`src/rtl/sqrt_pkg.sv`:
```
// rtl/sqrt_pkg.sv - shared widths, types and state encoding for the sqrt request master
package sqrt_pkg;

   localparam int ARG_W = 8;
   localparam int RES_W = 4;
   localparam int CNT_W = 9;

   typedef logic [ARG_W-1:0] arg_t;
   typedef logic [RES_W-1:0] res_t;
   typedef logic [CNT_W-1:0] cnt_t;

   typedef enum logic [2:0] {
      IDLE,
      ISSUE,
      WAIT,
      CHECK,
      GAPW,
      DONE
   } sqrt_req_state_t;

   localparam cnt_t CNT_MAX = '1;

   // Result counters stick at full scale instead of wrapping.
   function automatic cnt_t sat_inc(input cnt_t v);
      return (v == CNT_MAX) ? v : v + cnt_t'(1);
   endfunction

endpackage

```
`src/rtl/sqrt_range_check.sv`:
```
// rtl/sqrt_range_check.sv - combinational check that res is floor(sqrt(arg))
module sqrt_range_check
   import sqrt_pkg::*;
(
   input  logic [ARG_W-1:0] i_arg,
   input  logic [RES_W-1:0] i_res,
   output logic             o_ok
);

   logic [ARG_W-1:0] w_res_ext;
   logic [ARG_W-1:0] w_lo;
   logic [ARG_W:0]   w_r1;
   logic [ARG_W:0]   w_hi;

   // (r+1)^2 reaches 256 for r=15, so the upper bound needs one extra bit.
   assign w_res_ext = {{(ARG_W-RES_W){1'b0}}, i_res};
   assign w_lo      = w_res_ext * w_res_ext;
   assign w_r1      = {1'b0, w_res_ext} + 9'd1;
   assign w_hi      = w_r1 * w_r1;
   assign o_ok      = (w_lo <= i_arg) && ({1'b0, i_arg} < w_hi);

endmodule

```
`src/rtl/sqrt_req_master.sv`:
```
// rtl/sqrt_req_master.sv - issues sqrt arguments, checks responses, keeps pass/fail/timeout counts
module sqrt_req_master
   import sqrt_pkg::*;
#(
   parameter logic [ARG_W-1:0] ARG_FIRST = 8'd0,
   parameter logic [ARG_W-1:0] ARG_LAST  = 8'd255,
   parameter int unsigned      TIMEOUT   = 32,
   parameter int unsigned      GAP       = 0
) (
   input  logic             i_clk,
   input  logic             i_reset,
   input  logic             i_start,
   input  logic             i_single,
   input  logic [ARG_W-1:0] i_single_arg,
   output logic [ARG_W-1:0] o_arg,
   output logic             o_arg_valid,
   input  logic             i_sqrt_valid,
   input  logic [RES_W-1:0] i_sqrt_res,
   output logic             o_busy,
   output logic             o_done,
   output logic [CNT_W-1:0] o_pass_cnt,
   output logic [CNT_W-1:0] o_fail_cnt,
   output logic [CNT_W-1:0] o_timeout_cnt,
   output logic [CNT_W-1:0] o_spurious_cnt,
   output logic [RES_W-1:0] o_last_res
);

   localparam int WAIT_W = $clog2(TIMEOUT + 1);
   localparam int GAP_W  = (GAP > 1) ? $clog2(GAP) : 1;
   localparam logic [WAIT_W-1:0] WAIT_LIM = WAIT_W'(TIMEOUT - 1);
   localparam logic [GAP_W-1:0]  GAP_LIM  = GAP_W'((GAP > 0) ? (GAP - 1) : 0);

   sqrt_req_state_t r_state;
   sqrt_req_state_t w_next;
   sqrt_req_state_t w_adv_state;

   logic              r_single;
   logic [ARG_W-1:0]  r_arg;
   logic [RES_W-1:0]  r_last_res;
   logic [WAIT_W-1:0] r_wait_cnt;
   logic [GAP_W-1:0]  r_gap_cnt;
   cnt_t              r_pass_cnt;
   cnt_t              r_fail_cnt;
   cnt_t              r_timeout_cnt;
   cnt_t              r_spurious_cnt;

   logic w_ok;
   logic w_last;
   logic w_timeout;
   logic w_step;

   sqrt_range_check u_range_check (
      .i_arg (r_arg),
      .i_res (r_last_res),
      .o_ok  (w_ok)
   );

   // End-of-run is decided on the current argument, so ARG_LAST=255 never wraps.
   assign w_last    = r_single || (r_arg == ARG_LAST);
   assign w_timeout = (r_state == WAIT) && !i_sqrt_valid && (r_wait_cnt == WAIT_LIM);
   assign w_step    = ((r_state == CHECK) || w_timeout) && !w_last;

   always_ff @(posedge i_clk) begin
      if (i_reset) begin
         r_state <= IDLE;
      end else begin
         r_state <= w_next;
      end
   end

   always_comb begin
      w_next      = r_state;
      w_adv_state = w_last ? DONE : ((GAP > 0) ? GAPW : ISSUE);
      o_arg_valid = 1'b0;
      o_done      = 1'b0;
      o_busy      = 1'b0;
      case (r_state)
         IDLE: begin
            if (i_start) begin
               w_next = ISSUE;
            end
         end
         ISSUE: begin
            o_arg_valid = 1'b1;
            o_busy      = 1'b1;
            w_next      = WAIT;
         end
         WAIT: begin
            o_busy = 1'b1;
            if (i_sqrt_valid) begin
               w_next = CHECK;
            end else if (r_wait_cnt == WAIT_LIM) begin
               w_next = w_adv_state;
            end
         end
         CHECK: begin
            o_busy = 1'b1;
            w_next = w_adv_state;
         end
         GAPW: begin
            o_busy = 1'b1;
            if (r_gap_cnt == GAP_LIM) begin
               w_next = ISSUE;
            end
         end
         DONE: begin
            o_done = 1'b1;
            w_next = IDLE;
         end
         default: begin
            w_next = IDLE;
         end
      endcase
   end

   always_ff @(posedge i_clk) begin
      if (i_reset) begin
         r_single       <= 1'b0;
         r_arg          <= '0;
         r_last_res     <= '0;
         r_wait_cnt     <= '0;
         r_gap_cnt      <= '0;
         r_pass_cnt     <= '0;
         r_fail_cnt     <= '0;
         r_timeout_cnt  <= '0;
         r_spurious_cnt <= '0;
      end else begin
         if ((r_state == IDLE) && i_start) begin
            r_single      <= i_single;
            r_arg         <= i_single ? i_single_arg : ARG_FIRST;
            r_pass_cnt    <= '0;
            r_fail_cnt    <= '0;
            r_timeout_cnt <= '0;
         end

         if (r_state == ISSUE) begin
            r_wait_cnt <= '0;
         end else if ((r_state == WAIT) && !i_sqrt_valid) begin
            r_wait_cnt <= r_wait_cnt + WAIT_W'(1);
         end

         if ((r_state == WAIT) && i_sqrt_valid) begin
            r_last_res <= i_sqrt_res;
         end

         if (w_timeout) begin
            r_timeout_cnt <= sat_inc(r_timeout_cnt);
         end

         if (r_state == CHECK) begin
            if (w_ok) begin
               r_pass_cnt <= sat_inc(r_pass_cnt);
            end else begin
               r_fail_cnt <= sat_inc(r_fail_cnt);
            end
         end

         if (w_step) begin
            r_arg <= r_arg + ARG_W'(1);
         end

         if (r_state == GAPW) begin
            r_gap_cnt <= r_gap_cnt + GAP_W'(1);
         end else begin
            r_gap_cnt <= '0;
         end

         // Any response outside WAIT, including one just after a timeout, is unsolicited.
         if ((r_state != WAIT) && i_sqrt_valid) begin
            r_spurious_cnt <= sat_inc(r_spurious_cnt);
         end
      end
   end

   assign o_arg          = r_arg;
   assign o_last_res     = r_last_res;
   assign o_pass_cnt     = r_pass_cnt;
   assign o_fail_cnt     = r_fail_cnt;
   assign o_timeout_cnt  = r_timeout_cnt;
   assign o_spurious_cnt = r_spurious_cnt;

endmodule
```
`config.mk`:
```
export PLATFORM = asap7
export DESIGN_NAME = sqrt_req_master
export DESIGN_NICKNAME = d
export VERILOG_FILES = /design/src/rtl/sqrt_pkg.sv /design/src/rtl/sqrt_range_check.sv /design/src/rtl/sqrt_req_master.sv
export SDC_FILE = /design/constraint.sdc
export NUM_CORES = 1
export LEC_CHECK = 0
export BUFFER_PORTS_ARGS = -buffer_cell BUFx4_ASAP7_75t_R
export CAP_MARGIN = 5
export CELL_PAD_IN_SITES_DETAIL_PLACEMENT = 0
export CELL_PAD_IN_SITES_GLOBAL_PLACEMENT = 1
export CORE_MARGIN = 1.5
export CORE_UTILIZATION = 48
export CORNER = BC
export DETAILED_ROUTE_END_ITERATION = 16
export PLACE_DENSITY_LB_ADDON = 0.3
export SYNTH_ARGS = -nofsm -noshare
export SYNTH_HDL_FRONTEND = slang
export SYNTH_SLANG_ARGS = --single-unit
```
`constraint.sdc`:
```
# times in ps, capacitances in fF
create_clock -name i_clk -period 660 [get_ports i_clk]
set_clock_uncertainty 15 [all_clocks]
set_input_delay 0 -clock i_clk [delete_from_list [all_inputs] [get_ports i_clk]]
set_output_delay 0 -clock i_clk [all_outputs]
set_load 1 [all_outputs]
```
==> results of run 1 <==
cells in the final DEF, fill, tap and decap left out, types with 3 or more instances in the layout:
master    instances
BUFx4            76
INVx1            59
DFFHQNx1         59
BUFx2            48
OR3x1            38
AND3x1           29
AO21x1           29
NAND2x1          24
OA21x2           24
NOR2x1           22
OA211x2          21
OR4x1            21
AND2x2           13
OAI21x1          13
AOI21x1          11
AND4x1            8
OR2x2             7
AOI211x1          7
AO32x1            6
XNOR2x2           5
OR5x1             5
INVx3             4
XOR2x2            4
AOI22x1           4
INVx2             3
NOR3x1            3
cells in the mapped netlist (all sizes together), types with 7 or more instances:
cell type,count
AOI21,11
OAI21,13
AND4,8
OA21,24
AND2,14
OR2,7
NOR2,24
INV,64
AND3,32
OR4,21
AO21,30
BUF,28
OA211,21
DFFHQN,59
OR3,38
AOI211,7
NAND2,25
power by group through the flow:
stage | clock network [uW] | registers [uW] | logic [uW]
CTS | 127 | 151 | 98.3
detailed placement | 0 | 155 | 91.6
global route | 132 | 151 | 102
finish | 125 | 151 | 98.3
floorplan | 0 | 149 | 93.0
global placement | 0 | 155 | 91.0
flip-flops by register name, summed over array words and instances (netlist names):
register        cells
o_fail_cnt          9
o_pass_cnt          9
o_spurious_cnt      9
o_timeout_cnt       9
o_arg               8
r_wait_cnt          6
o_last_res          4
r_state             3
r_gap_cnt           1
r_single            1
logic make-up (layout without fill, tap and decap cells):
kind of cell,count (synthesis),after routing
simple gates,181,181
fa+ha+maj,2,2
xor+xnor,9,9
compound gates,127,127
flops,59,59
buf+inv,92,194
cell type report:
class	instances	area, um2	share of cell area
Sequential cell	59	17.20	0.2515
Clock inverter	4	0.3499	0.005115
Timing Repair Buffer	114	10.26	0.1500
Inverter	64	2.901	0.04241
Multi-Input combinational cell	319	33.75	0.4934
Tap cell	78	2.274	0.03325
Clock buffer	12	1.662	0.02430
worst max-delay path, cell delays in order (launching register included):
cell      delay (ps)
DFFHQNx1          82
NOR2x1            34
AO32x1            35
AO22x1            20
AO21x1            15
AO221x2           31
NOR2x2            44
AO33x2            39
AND2x4            14
through the flow:
stage / instance area, um2 / std cells / power [uW]
2_1_floorplan: 56.41 / 470 / 242.0
3_3_place_gp: 62.97 / 587 / 246.5
3_5_place_dp: 62.97 / 587 / 247.1
4_1_cts: 68.41 / 650 / 375.6
5_1_grt: 68.41 / 650 / 385.2
6_report: 68.41 / 650 / 374.5
repair_timing:
action / 4_1_cts / 5_1_grt
endpoints found under the hold margin: 33 / 0
endpoints found under the setup margin: 0 / 0
hold buffers: 47 / 0
how the worst min path moves through the flow:
stage | from | end | slack [ps] | cells past startpoint
after floorplan | i_single_arg[7] | o_arg[7] | -8 | 2
after global placement | i_single_arg[7] | o_arg[7] | 12 | 3
after detailed placement | i_single_arg[7] | o_arg[7] | 12 | 3
after CTS | i_single_arg[3] | o_arg[3] | 0.7 | 5
after global routing | i_single_arg[4] | o_arg[4] | 0.4 | 5
final | i_single_arg[3] | o_arg[3] | 2 | 5
layer usage:
metal  track usage  share of wire  up-vias
M4         0.01879          0.072       49
M6               0              0        0
M1               -              -     1866
M5         0.02474          0.029        0
M2          0.1897           0.42     2561
M7               0              0        -
M3          0.1538           0.48      248
==> flow_summary.yaml, run 1 <==
placement:
  dp_hpwl_um: 888.3
  place.gp.congestion: 0.5115
  io_buffers: 67
  place_ws_ps: 316.3
global_route:
  grtUsageTotal: 0.07950
  grt_max_degree: 32
  grt_pass1_vias: 4270
  overflow: 0
  grt_pass1_wl_um: 2054
synthesis:
  ys_seq_elements: 59
  synth_comb_area_leader: "simple AND/OR/NAND/NOR gates"
  yosysUniqueCellTypes: 45
  ys_seq_area_frac: 0.3050
  synth-xor-area-share: 0.02559
  synthTopCellsByArea: "DFFHQNx1 (30%), OR3x1 (5.9%), INVx1 (4.6%)"
  yosys.area_share.adder: 0.004652
  synth_top_cell_by_area: "DFFHQNx1"
  yosysWarnings: 1
  synth_fp_nets: 487
  syn-cell-area_um2: 56.41
  synth.avg_cell_area_um2: 0.1200
  yosys.area.top_type_share: 0.3050
  netlist_instances: 470
  ys_dominant_reg_cell: "DFFHQNx1"
  synth_compound_area_frac: 0.2608
  synth-simple-area-share: 0.3073
  async_flop_share: 0
sta:
  max_freq_mhz: 2907
  setup_viol: 0
  timing.hold.ws_ps: 1.612
  worst_slack_ps: 316.0
  tightest_slew_ps: 156.6
  period_share: 0.5212
  final_max_slew_viol_count: 0
  max_slew_margin: 0.5107
  hold_viol: 0
  min_period_ps: 344.0
  rsz0062_at_grt: "false"
  fin_setup_tns_ps: 0
cts:
  cts-resized-gates: 0
  postCtsSetupBuffers: 0
  clk_pin_slew_ps: 16
  cts_tree: "done"
  insertion_delay_ps: 46
  cts_root_buf: "BUFx4"
  numClockSinks: 59
  clk_path_buf_depth: 2
  ctsHtreeMaxLevel: 3
  cts_made_buffers: 9
routing:
  ant_nets: 0
  avgRoutedWirePerCell_um: 1.926
  remaining_drc_errors: 0
  viasPerCell: 7.268
  vias: 4724
  first_pass_iters: 4
  drt-total-wl_um: 1252
  drt_iter0_drc: 96
  m4_length_um: 90
  wl_m3_um: 606
  wl_m2_um: 520
layout:
  final.fill_count: 649
  drive_above_1_share: 0.3969
  nets: 584
  antenna_cells: 0
  utilization: 0.6015
  area_delta_synth_final_pct: 21.27
setup_path:
  rr_startpoint: "o_last_res[0]"
  end_kind: "flop"
  crit_start: "o_last_res[0]"
  arrival_ps: 368
  path_max_fanout: 31
  regToRegSetupSlack_ps: 316
  r2r-end: "o_pass_cnt[6]"
  path_class: "flop to flop"
  crit_path_end: "o_pass_cnt[6]"
  cp-start-kind: "flop"
  required_ps: 684
  r2r.worst_path.cells: 8
power:
  clock_power_share: 0.335
  power_leakage_uw: 0.04417
  p_per_area_nw_per_um2: 5475
  pwr-share-seq: 0.403
  p_sw_uw: 119.1
  combPwrFrac: 0.263
  swShare: 0.3181
  p_int_uw: 255.3
  vdd_ir_drop_max_mv: 2.530
die:
  dieArea_um2: 191.5
  fp.dieW_um: 13.84
  rows: 39
  start_util: 0.4960
  core_um2: 113.7
  fp.dieH_um: 13.84
  io-pin-count: 68
outcome:
  outcome: "complete, no violations"
hold_path:
  hp-class: "primary input to flop"
job:
  drv_cap: 0
(Power assumes the default switching activity.)
==> run 2: changes to the inputs <==
- CORE_UTILIZATION: 48 -> 45
- clock period: 660 -> 340 ps (I/O delays scaled with it)
==> flow_summary.yaml, run 2 (synthesis results as in run 1) <==
layout:
  final_cell_mix: "BUFx4 (76), INVx1 (59), DFFHQNx1 (59), BUFx2 (51), OR3x1 (38)"
  nets: 595
  antenna_cells: 0
  drive_above_1_share: 0.4082
  area_delta_synth_final_pct: 23.42
  final_common_cell: "BUFx4"
power:
  clock_power_share: 0.339
  p_sw_uw: 225.8
  p_int_uw: 525.1
  pwr-share-seq: 0.386
  total_power_uw: 750.9
  swShare: 0.3007
  combPwrFrac: 0.275
  power_leakage_uw: 0.04543
  p_per_area_nw_per_um2: 10790
  vdd_ir_drop_max_mv: 6.037
die:
  rows: 41
  fp.dieW_um: 14.20
  start_util: 0.4559
  fp.dieH_um: 14.20
  core_um2: 123.7
  dieArea_um2: 201.5
  io-pin-count: 68
setup_path:
  arrival_ps: 336
  path_class: "flop to flop"
  path_max_fanout: 17
  cp-start-kind: "flop"
  required_ps: 364
  slowest_stage: "DFFHQNx1"
  path_common_cell: "OA21x2"
  end_kind: "flop"
  path_delay_family: "simple AND/OR/NAND/NOR gates"
  crit_chain: "INVx3 > OA21x2 > OA211x2 > OR4x1 > AND5x2 > NOR2x2 > BUFx3 > AND3x1 > OA21x2"
  path_buf_inv: 2
  slowest_delay_ps: 67
cts:
  cts_made_buffers: 9
  ctsHtreeMaxLevel: 3
  insertion_delay_ps: 47
  cts-resized-gates: 0
  numClockSinks: 59
  clk_path_buf_depth: 2
  clk_pin_slew_ps: 16
  cts_root_buf: "BUFx4"
  cts_tree: "done"
outcome:
  outcome: "complete, no violations"
routing:
  drt_iter0_drc: 106
  vias: 4726
  viasPerCell: 7.107
  remaining_drc_errors: 0
  avgRoutedWirePerCell_um: 1.889
  ant_nets: 0
  first_pass_iters: 4
  drt-total-wl_um: 1256
sta:
  fin_setup_tns_ps: 0
  setup_viol: 0
  min_period_ps: 312.3
  rsz0062_at_grt: "false"
  final_max_slew_viol_count: 0
  period_share: 0.9186
  tightest_slew_ps: 73.10
  max_freq_mhz: 3202
  hold_viol: 0
  max_slew_margin: 0.7716
global_route:
  grt_pass1_wl_um: 2041
  overflow: 0
  grt_max_degree: 29
  grtUsageTotal: 0.07740
  grt_pass1_vias: 4360
placement:
  io_buffers: 67
  dp_hpwl_um: 909.7
  place.gp.congestion: 0.5326
hold_path:
  hp-class: "primary input to flop"
job:
  drv_cap: 0
==> run 2: cell types whose count changed in the layout (fill, tap and decap cells not counted), sizes merged <==
cell  previous run  this run
BUF            126       139
INV             68        66
==> run 2: final cells by class <==
cell class	instances	area, um2
fill	722	54.12
tap	82	2.391
clock inverter	2	0.1458
multi-input combinational	319	33.75
clock buffer	14	1.968
sequential	59	17.20
inverter	64	2.901
timing repair buffer	125	11.26
==> run 2: per-stage QoR <==
stage / cell area, um2 / hold slack (ps) / worst slack [ps] / std cells / util
after global placement: 63.93 / 12.55 / 31.94 / 600 / 0.5167
final: 69.62 / 1.086 / 27.68 / 665 / 0.5626
after floorplan: 56.41 / -7.537 / 76.42 / 470 / -
after global routing: 69.62 / 0.2883 / 23.06 / 665 / 0.5626
after detailed placement: 63.93 / 12.25 / 27.69 / 600 / 0.5167
after CTS: 69.47 / 0.4572 / 32.55 / 663 / 0.5614
==> run 2: power by group through the flow <==
stage,clock (uW),sequential (uW),combinational [uW]
global placement,0,299,193
CTS,257,289,206
detailed placement,0,299,194
finish,255,290,206
floorplan,0,289,180
global route,266,290,216
==> run 2: tightest hold or removal path: cells and delay by family <==
kind                   cells  cell delay [ps]
AOI/OAI and AO/OA          3               47
buffers and inverters      2               27
==> run 2: path summary, 6_finish.rpt <==
kind | start | end | slack [ps] | depth (start not counted)
worst max-delay path | o_last_res[0] | o_pass_cnt[4] | 28 | 9
worst min-delay path | i_single_arg[4] | o_arg[4] | 1 | 5
worst max register to register | o_last_res[0] | o_pass_cnt[4] | 28 | 9
worst min register to register | o_timeout_cnt[8] | o_timeout_cnt[8] | 25 | 1
==> run 2: routing by layer <==
metal  part of all wire  wire length (um)  global-route usage
M6                    0                 0                   0
M5                0.029                37             0.02067
M4                0.082               103             0.02693
M7                    0                 0                   0
M3                 0.48               598              0.1500
M2                 0.41               517              0.1802
==> run 2: timing repair <==
item / CTS / global route
endpoints found under the hold margin: 35 / 2
hold buffers: 47 / 2
setup buffers: 0 / 0
==> run 3: changes to the inputs <==
- PLACE_DENSITY_LB_ADDON: 0.3 -> 0.1
==> flow_summary.yaml, run 3 (synthesis results as in run 1) <==
setup_path:
  path_max_fanout: 23
  slowest_delay_ps: 64
  crit_chain: "INVx3 > OA21x2 > OA211x2 > OR4x1 > AND5x2 > NOR2x2 > BUFx3 > OR3x1 > AOI21x1 > BUFx2"
  r2r-end: "o_fail_cnt[5]"
  end_kind: "flop"
  path_class: "flop to flop"
  cp-start-kind: "flop"
  arrival_ps: 346
  required_ps: 363
  regToRegSetupSlack_ps: 17
  r2r.worst_path.cells: 10
  slowest_stage: "DFFHQNx1"
  rr_startpoint: "o_last_res[0]"
routing:
  viasPerCell: 7.114
  remaining_drc_errors: 0
  ant_nets: 0
  vias: 4724
  avgRoutedWirePerCell_um: 1.932
  drt-total-wl_um: 1283
  drt_iter0_drc: 61
  first_pass_iters: 4
sta:
  rsz0062_at_grt: "false"
  final_max_slew_viol_count: 0
  period_share: 0.9487
  max_slew_margin: 0.7765
  tightest_slew_ps: 71.53
  max_freq_mhz: 3100
  min_period_ps: 322.6
  fin_setup_tns_ps: 0
  hold_viol: 0
  setup_viol: 0
  timing.hold.ws_ps: 2.035
power:
  p_per_area_nw_per_um2: 10130
  power_leakage_uw: 0.04479
  vdd_ir_drop_max_mv: 5.361
layout:
  final_common_cell: "BUFx4"
  drive_above_1_share: 0.4072
  final_cell_mix: "BUFx4 (76), INVx1 (59), DFFHQNx1 (59), BUFx2 (51), OR3x1 (38)"
  area_delta_synth_final_pct: 22.41
  final.fill_count: 713
  nets: 595
  antenna_cells: 0
global_route:
  overflow: 0
  grt_max_degree: 30
  grtUsageTotal: 0.07920
  grt_pass1_wl_um: 2057
  grt_pass1_vias: 4368
die:
  fp.dieH_um: 14.20
  start_util: 0.4559
  io-pin-count: 68
  fp.dieW_um: 14.20
  rows: 41
  dieArea_um2: 201.5
  core_um2: 123.7
cts:
  clk_pin_slew_ps: 15
  cts_made_buffers: 9
  cts_tree: "done"
  postCtsSetupBuffers: 0
  cts_root_buf: "BUFx4"
  cts-resized-gates: 0
  numClockSinks: 59
  insertion_delay_ps: 46
  clk_path_buf_depth: 2
  ctsHtreeMaxLevel: 3
hold_path:
  worstHoldEndpoint: "o_arg[4]"
  worstHoldStart: "i_single_arg[4]"
  hold_depth: 5
  hp-class: "primary input to flop"
placement:
  place.gp.congestion: 0.5169
  io_buffers: 67
  dp_hpwl_um: 913
job:
  drv_cap: 0
outcome:
  outcome: "complete, no violations"
[run 3: cell count changes in the layout (fill, tap and decap cells not counted)]
| cell | delta |
|---|---|
| BUFx24 | -1 |
| BUFx4f | +2 |
| INVx3 | -1 |
| BUFx3 | +1 |
| BUFx12 | -1 |
| BUFx6f | -1 |
[run 3: area by class of cell]
class / instances / area [um2] / share of cell area
Multi-Input combinational cell: 319 / 33.75 / 0.4888
Sequential cell: 59 / 17.20 / 0.2492
Timing Repair Buffer: 125 / 11.20 / 0.1622
Inverter: 64 / 2.901 / 0.04202
Tap cell: 82 / 2.391 / 0.03463
Clock buffer: 14 / 1.531 / 0.02217
Clock inverter: 1 / 0.07290 / 0.001056
[run 3: per-stage QoR]
stage / total power, uW / utilization / instances / worst slack, ps / cell area [um2]
5_1_grt: 719.9 / 0.5580 / 664 / 6.749 / 69.05
2_1_floorplan: 469.8 / - / 470 / 76.42 / 56.41
3_3_place_gp: 490.2 / 0.5162 / 600 / 27.73 / 63.88
4_1_cts: 701.8 / 0.5574 / 663 / 20.89 / 68.98
3_5_place_dp: 490.1 / 0.5162 / 600 / 24.66 / 63.88
6_report: 699.3 / 0.5580 / 664 / 17.43 / 69.05
[run 3: worst max path at each step]
stage             startpoint       endpoint  cells after the start
6_report       o_last_res[0]  o_fail_cnt[5]                     10
5_1_grt        o_last_res[0]  o_fail_cnt[5]                     10
3_3_place_gp   o_last_res[0]  o_fail_cnt[7]                      9
2_1_floorplan  o_last_res[3]  o_pass_cnt[6]                     10
4_1_cts        o_last_res[0]  o_fail_cnt[5]                     10
3_5_place_dp   o_last_res[0]  o_fail_cnt[7]                      9
[run 3: worst max-delay path: cells and delay by family (launching register included)]
kind / cells / cell delay [ps]
AOI/OAI and AO/OA: 3 / 52
buffers and inverters: 3 / 75
DFF: 1 / 64
and+or+nand+nor: 4 / 101
[run 3: timing repair]
| item | CTS | global route |
|---|---|---|
| hold endpoints to repair | 35 | 1 |
| setup endpoints to repair | 0 | 0 |
| hold buffers | 48 | 1 |
[run 3: routing by layer]
metal	vias up	track usage	wire length (um)
M3	222	0.1574	621
M4	56	0.02434	88
M1	1887	-	-
M6	0	0	0
M5	0	0.02914	48
M2	2559	0.1756	524
M7	-	0	0
[run 3: where the power goes]
| group | internal [uW] | leakage [uW] | switching, uW |
|---|---|---|---|
| Combinational | 97.9 | 0.0339 | 108 |
| Clock | 106 | 0.00122 | 98.8 |
| Sequential | 274 | 0.00970 | 15.4 |
| Total | 477 | 0.0448 | 222 |
